===== src/rtl/pc_sequencer.sv =====
// Fetch-stage program counter with increment, branch, call/return and a circular return-address stack.
// Define PC_ALIGN_CHECK_EN to force aligned targets and report misaligned ones on align_err.
module pc_sequencer #(
    parameter int                ADDR_W      = 32,
    parameter logic [ADDR_W-1:0] RESET_VEC   = '0,
    parameter int                INSTR_BYTES = 4,
    parameter int                RAS_DEPTH   = 4
) (
    input  logic                           clk,
    input  logic                           reset,
    input  logic                           write_en,
    input  logic                           load,
    input  logic                           call,
    input  logic                           ret,
    input  logic [ADDR_W-1:0]              new_pc,
    output logic [ADDR_W-1:0]              pc_address,
    output logic [$clog2(RAS_DEPTH+1)-1:0] ras_count,
    output logic                           ras_overflow,
    output logic                           ras_underflow,
    output logic                           align_err
);

    localparam int                CNT_W = $clog2(RAS_DEPTH + 1);
    localparam int                PTR_W = $clog2(RAS_DEPTH);
    localparam logic [ADDR_W-1:0] STEP  = ADDR_W'(INSTR_BYTES);

    logic [ADDR_W-1:0] stack_mem [RAS_DEPTH];
    logic [PTR_W-1:0]  sp;
    logic [PTR_W-1:0]  top_ptr;
    logic [PTR_W-1:0]  push_idx;
    logic              push_en;
    logic [ADDR_W-1:0] ret_addr;
    logic [ADDR_W-1:0] top_entry;
    logic [ADDR_W-1:0] target;
    logic              empty;
    logic              full;

    assign ret_addr  = pc_address + STEP;
    assign top_ptr   = sp - PTR_W'(1);
    assign top_entry = stack_mem[top_ptr];
    assign empty     = (ras_count == '0);
    assign full      = (ras_count == CNT_W'(RAS_DEPTH));

`ifdef PC_ALIGN_CHECK_EN
    localparam logic [ADDR_W-1:0] LOW_MASK = ADDR_W'(INSTR_BYTES - 1);

    function automatic logic is_misaligned(input logic [ADDR_W-1:0] addr);
        return (addr & LOW_MASK) != '0;
    endfunction

    function automatic logic [ADDR_W-1:0] align_target(input logic [ADDR_W-1:0] addr);
        return addr & ~LOW_MASK;
    endfunction

    logic takes_target;
    logic align_err_r;

    assign target       = align_target(new_pc);
    // load only counts when neither call nor ret overrides it
    assign takes_target = call | (ret & empty) | (load & ~ret);

    always_ff @(posedge clk) begin
        if (reset) begin
            align_err_r <= 1'b0;
        end else if (write_en && takes_target && is_misaligned(new_pc)) begin
            align_err_r <= 1'b1;
        end
    end

    assign align_err = align_err_r;
`else
    assign target    = new_pc;
    assign align_err = 1'b0;
`endif

    // A tail-call on a non-empty stack rewrites the top entry instead of pushing.
    always_comb begin
        push_en  = 1'b0;
        push_idx = sp;
        if (write_en && !reset && call) begin
            push_en = 1'b1;
            if (ret && !empty) begin
                push_idx = top_ptr;
            end
        end
    end

    always_ff @(posedge clk) begin
        if (push_en) begin
            stack_mem[push_idx] <= ret_addr;
        end
    end

    always_ff @(posedge clk) begin
        if (reset) begin
            pc_address    <= RESET_VEC;
            sp            <= '0;
            ras_count     <= '0;
            ras_overflow  <= 1'b0;
            ras_underflow <= 1'b0;
        end else if (write_en) begin
            if (call && ret) begin
                pc_address <= target;
                if (empty) begin
                    sp        <= sp + PTR_W'(1);
                    ras_count <= CNT_W'(1);
                end
            end else if (ret) begin
                if (empty) begin
                    pc_address    <= target;
                    ras_underflow <= 1'b1;
                end else begin
                    pc_address <= top_entry;
                    sp         <= top_ptr;
                    ras_count  <= ras_count - CNT_W'(1);
                end
            end else if (call) begin
                pc_address <= target;
                sp         <= sp + PTR_W'(1);
                // when full, sp already points at the oldest entry, so the push overwrites it
                if (full) begin
                    ras_overflow <= 1'b1;
                end else begin
                    ras_count <= ras_count + CNT_W'(1);
                end
            end else if (load) begin
                pc_address <= target;
            end else begin
                pc_address <= ret_addr;
            end
        end
    end

endmodule


===== config.mk =====
export PLATFORM = asap7
export DESIGN_NAME = pc_sequencer
export DESIGN_NICKNAME = d
export VERILOG_FILES = /design/src/rtl/pc_sequencer.sv
export SDC_FILE = /design/constraint.sdc
export NUM_CORES = 1
export LEC_CHECK = 0
export ABC_AREA = 1
export BUFFER_PORTS_ARGS = -buffer_cell BUFx2_ASAP7_75t_R
export CAP_MARGIN = 20
export CORE_MARGIN = 2
export CORE_UTILIZATION = 30
export CORNER = TC
export CTS_BUF_LIST = BUFx2_ASAP7_75t_R BUFx4_ASAP7_75t_R BUFx8_ASAP7_75t_R
export DETAILED_ROUTE_END_ITERATION = 12
export SYNTH_ARGS = -nofsm -noshare
export SYNTH_HDL_FRONTEND = slang
export SYNTH_SLANG_ARGS = --single-unit

===== constraint.sdc =====
# times in ps, capacitances in fF
create_clock -name clk -period 410 [get_ports clk]
set_input_delay 82 -clock clk [delete_from_list [all_inputs] [get_ports clk]]
set_output_delay 82 -clock clk [all_outputs]
set_load 5 [all_outputs]

# ---- After elaboration in Yosys (flattened, before gate mapping)
# Memory sizes are Yosys's and may differ from the RTL's.
# Index checks and enable logic that the tools add are counted.
dict set report op_classes {
  add_sub_neg 5
  multipliers 0
  div 0
  n_lt_le_gt_ge 0
  eq_ne 4
  shifts 0
  mux 21
  bitwise_logic 2
  reduce_logical 12
}
# operator count
set op_table {}
lappend op_table {{2-to-1 mux 32 bit} 5}
lappend op_table {{adder 32 x 3 -> 32 bit (second input constant)} 1}
lappend op_table {{2-to-1 mux 3 bit} 6}
lappend op_table {{2-to-1 mux 2 bit} 7}
lappend op_table {{AND reduction 5 bit} 2}
lappend op_table {{AND reduction 4 bit} 2}
lappend op_table {{!= test 3 x 2 -> 1 bit (second input constant)} 2}
lappend op_table {{logical AND 1 bit} 4}
lappend op_table {{adder 3 x 1 -> 3 bit (second input constant)} 1}
lappend op_table {{equality test 3 bit (second input constant)} 1}
lappend op_table {{logical NOT 3 bit} 1}
lappend op_table {{2-to-1 mux 1 bit} 3}
lappend op_table {{nonzero test 3 bit} 1}
lappend op_table {{subtractor 3 x 1 -> 3 bit (second input constant)} 1}
lappend op_table {{adder 2 x 1 -> 2 bit (second input constant)} 1}
lappend op_table {{logical NOT 1 bit} 2}
lappend op_table {{!= test 2 bit (second input constant)} 1}
lappend op_table {{inverter 1 bit} 2}
lappend op_table {{subtractor 2 x 1 -> 2 bit (second input constant)} 1}
dict set report totals {
  ff_bits 39
  latch_bits 0
  ram_bits 128
  mem_bits_ro 0
  inputBits 38
  word_cells 50
  mem_count 1
}
# name depth word_bits read_ports rd_clocked_by_memory_dff write_ports line
set mem_list {}
lappend mem_list {stack_mem 4 32 1 0 1 27} ;# logic [ADDR_W-1:0] stack_mem [RAS_DEPTH];

# ---- Logic depth before layout (Yosys ltp)
dict set report logic_depth {
  depth_word 6
  ltp_mapped 10
  depth_no_buf 8
}

# ---- Least setup slack after synthesis
# No wires, ideal clock.
dict set report synth_timing {
  kind {input to register}
  from {in write_en}
  to {mem stack_mem[3][28]}
  setup_ps 21.6
  arrival_time_ps 292.6
  t_required_ps 388.4
  setup_slack_ps 95.7
  path_stages 8
  cell_sequence {INVx1 > OR3x1 > OAI21x1 > OAI21x1 > BUFx3 > BUFx2 > AO21x1 > OAI21x1}
}
dict set report synth_between {
  elab_chain_cells 5
}
# item line
set synth_lines {}
lappend synth_lines {{start: declaration} 11} ;# input logic write_en,
lappend synth_lines {{logical AND 1 bit (*) (2 in series)} 80} ;# if (write_en && !reset && call) begin
lappend synth_lines {{2-to-1 mux 1 bit} 80}
lappend synth_lines {{2-to-1 mux 1 bit} 89} ;# if (push_en) begin
lappend synth_lines {{2-to-1 mux 1 bit (not written as such)} 90} ;# stack_mem[push_idx] <= ret_addr;
lappend synth_lines {{end: declaration} 27}
# Every way passes the cells marked *; elsewhere a longest branch is shown, timed or not.

# ---- Final worst setup path
dict set report layout_timing {
  from {reg ras_count[0]}
  to {mem stack_mem[3][31]}
}
dict set report layout_between {
  elab_chain_cells 5
}
# item line
set layout_lines {}
lappend layout_lines {{start: declaration} 17} ;# output logic [$clog2(RAS_DEPTH+1)-1:0] ras_count,
lappend layout_lines {{start signal: assignment} 115} ;# ras_count <= ras_count - CNT_W'(1);
lappend layout_lines {{start signal: assignment} 124} ;# ras_count <= ras_count + CNT_W'(1);
lappend layout_lines {{logical NOT 3 bit} 41} ;# assign empty = (ras_count == '0);
lappend layout_lines {{logical NOT 1 bit} 82} ;# if (ret && !empty) begin
lappend layout_lines {{logical AND 1 bit} 82}
lappend layout_lines {{2-to-1 mux 2 bit} 82}
lappend layout_lines {{2-to-1 mux 2 bit} 80}
# No other way between the ends.

==> metrics.txt <==
fraction of layout cells with a size suffix above 1=22.5%; die height=26.0 um; crit start category=register; P per Cell Area=12100 nW/um2; Warnings, synthesis=1; Max Cap Viol=0; Initial DRT Pass Iterations=4; Total Routing Usage GR=6.44%; post-synth top area share=33.6%; Main synth FF type=DFFHQNx1; DR vias=10227; synthesis-stage register bit count=167; Iter 0 DRT Violations=204; Finished Layout Cells=1345; top cells by area, synth=DFFHQNx1, OAI21x1, NAND2x1; wire per inst=2.69 um; final core occ=33.3%; postcts setup bufs=0; crit-path cells=NAND2x1 -> OAI21x1 -> INVx1 -> NAND2x1 -> OAI21x1 -> BUFx6f -> NAND2x2 -> OAI21x1; CP required=459 ps; maximum vdd drop=3.41 mV; Commonest cells post-synth=DFFHQNx1, NAND2x1, OAI21x1; mapped cell area=145 um2; setup TNS after final layout=0 ps; Final Instance Area=157 um2; actual slew at the worst max-slew pin=217 ps; CP most frequent cell=OAI21x1; # port buffers=74; Netlist cell types=34; Setup Crit Path Kind=reg -> reg; CP endpoint kind=register; crit-path max cell delay=70 ps; final period utilization=90.4%; total power=1.91 mW; slew margin rel.=32.1%; Seq/Total Area, Yosys=33.6%; Starting Density=30.6%; area of placed instances=152 um2; crit path DAT=419 ps; antenna fix cells=0; RSZ-0062 raised after global routing=false; gpl congestion=0.554; first-pass GRT wire length=5.42 mm; P&R area growth vs syn=8.53%; routed vias/inst=7.60; Ports=76; post-route setup slack=39.5 ps; clk root buf=BUFx8; post-route minimum period=370 ps; Max Clk Rate=2700 MHz; WL M2=1.56 mm; DIE WIDTH=26.0 um; CTS tree=done; Fillers=2170; GRT Residual Overflow=0; # clock sinks=167; Placement Setup Slack=22.7 ps; Hold Vio Cnt, Final=0; static leakage=122 nW; Clock Skews=5.48 ps; number of global-route vias before repair=9074; Post-Synthesis Cells=1131; DR DRC count=0; endpoints failing setup=0; CTS buffer count=17; syn avg cell area=0.128 um2; DP HPWL=2.55 mm; Clock Latency Late Sink=67 ps; outcome=finished, final reports clean; Synth area leader=DFFHQNx1; WL M3=1.62 mm; cell row count=80; Hold Crit Class=in -> reg; cts repair resizes=0; M4 wire length=379 um; core area=474 um2; post-cts hold buffer count=0; most common cell in the netlist=DFFHQNx1; Final #Nets=1211; crit-path max FO=36; WHS=43.8 ps; die area=676 um2; Post-synth ARST share=0%; largest net degree at the start of global routing=62; syn_nets=1170; routed wire length=3.62 mm; CTS clk-pin slew, worst paths=19 ps; Crit-path slowest cell=DFFHQNx1; placed insts=1313; Max Root-Sink Buffers=2; H-Tree Depth=4; remaining antenna violation count=0; Final Max Tran Viols=0
state kept, by name (all words and copies together) (netlist names):
name and count:
stack_mem 128, pc_address 32, ras_count 3, sp 2, ras_overflow 1, ras_underflow 1
placed cells by master (no fill, tap or decap), types with 2 or more instances in the layout:
| cell type | count |
|---|---|
| INVx1 | 81 |
| NAND3x1 | 41 |
| NAND2x2 | 2 |
| INVx4 | 3 |
| BUFx3 | 18 |
| BUFx2 | 74 |
| OAI22x1 | 30 |
| OA22x2 | 19 |
| AOI21x1 | 89 |
| AND3x1 | 6 |
| OA21x2 | 65 |
| INVx2 | 6 |
| DFFHQNx1 | 167 |
| OAI21x1 | 133 |
| INVx3 | 3 |
| AO21x1 | 120 |
| AO22x1 | 5 |
| OR3x1 | 8 |
| NOR2x2 | 3 |
| CKINVDCx5p33 | 4 |
| AO31x2 | 2 |
| AND2x2 | 17 |
| NOR2x1 | 80 |
| INVx6 | 2 |
| BUFx8 | 18 |
| XOR2x2 | 14 |
| BUFx6f | 12 |
| NOR3x1 | 6 |
| NAND2x1 | 145 |
| AOI221x1 | 4 |
area by class of cell:
cell class / instances / area, um2 / share of cell area, %
Timing Repair Buffer: 104 / 8.72 / 5.54
Sequential cell: 167 / 48.7 / 30.9
Tap cell: 160 / 4.67 / 2.96
Inverter: 87 / 3.91 / 2.48
Clock inverter: 14 / 2.43 / 1.55
Clock buffer: 18 / 3.15 / 2.00
Multi-Input combinational cell: 794 / 85.9 / 54.5
Tie cell: 1 / 0.0437 / 0.0278
cells by family after synthesis:
group	Yosys count	share of synthesized area (%)
simple gates	311	21.5
fa+ha+maj	1	0.141
xor+xnor	15	1.66
compound gates	467	35.9
other cells	1	0.0301
buf+inv	169	7.23
flops	167	33.6
metal layers:
layer,up-vias,share of wire (%),GRT usage (%)
M6,0,0.22,0
M3,549,45,11.8
M2,5718,43,16.1
M7,-,0,0
M1,3907,-,-
M5,2,1.6,0.941
M4,51,10,2.54
critical path, delay by kind of cell (launching register included):
| kind | cells | cell delay (ps) |
|---|---|---|
| AND/OR/NAND/NOR | 3 | 105 |
| AO/OA/AOI/OAI | 3 | 92 |
| flip-flops | 1 | 70 |
| buffers and inverters | 2 | 64 |
path summary, 6_finish.rpt:
path,depth (start not counted),start,slack [ps],to
worst max-delay path,8,ras_count[0]$_SDFFE_PP0P_,40,stack_mem[3][31]$_DFFE_PP_
worst min-delay path,3,new_pc[3],44,pc_address[3]$_SDFFE_PP0P_
worst max register to register,8,ras_count[0]$_SDFFE_PP0P_,40,stack_mem[3][31]$_DFFE_PP_
worst min register to register,1,stack_mem[0][2]$_DFFE_PP_,50,stack_mem[0][2]$_DFFE_PP_
power breakdown:
group,leakage (nW),internal [mW],switching (mW)
combinational,78.0,0.287,0.337
clock,5.99,0.169,0.207
sequential,37.9,0.783,0.125
(Power assumes the default switching activity.)
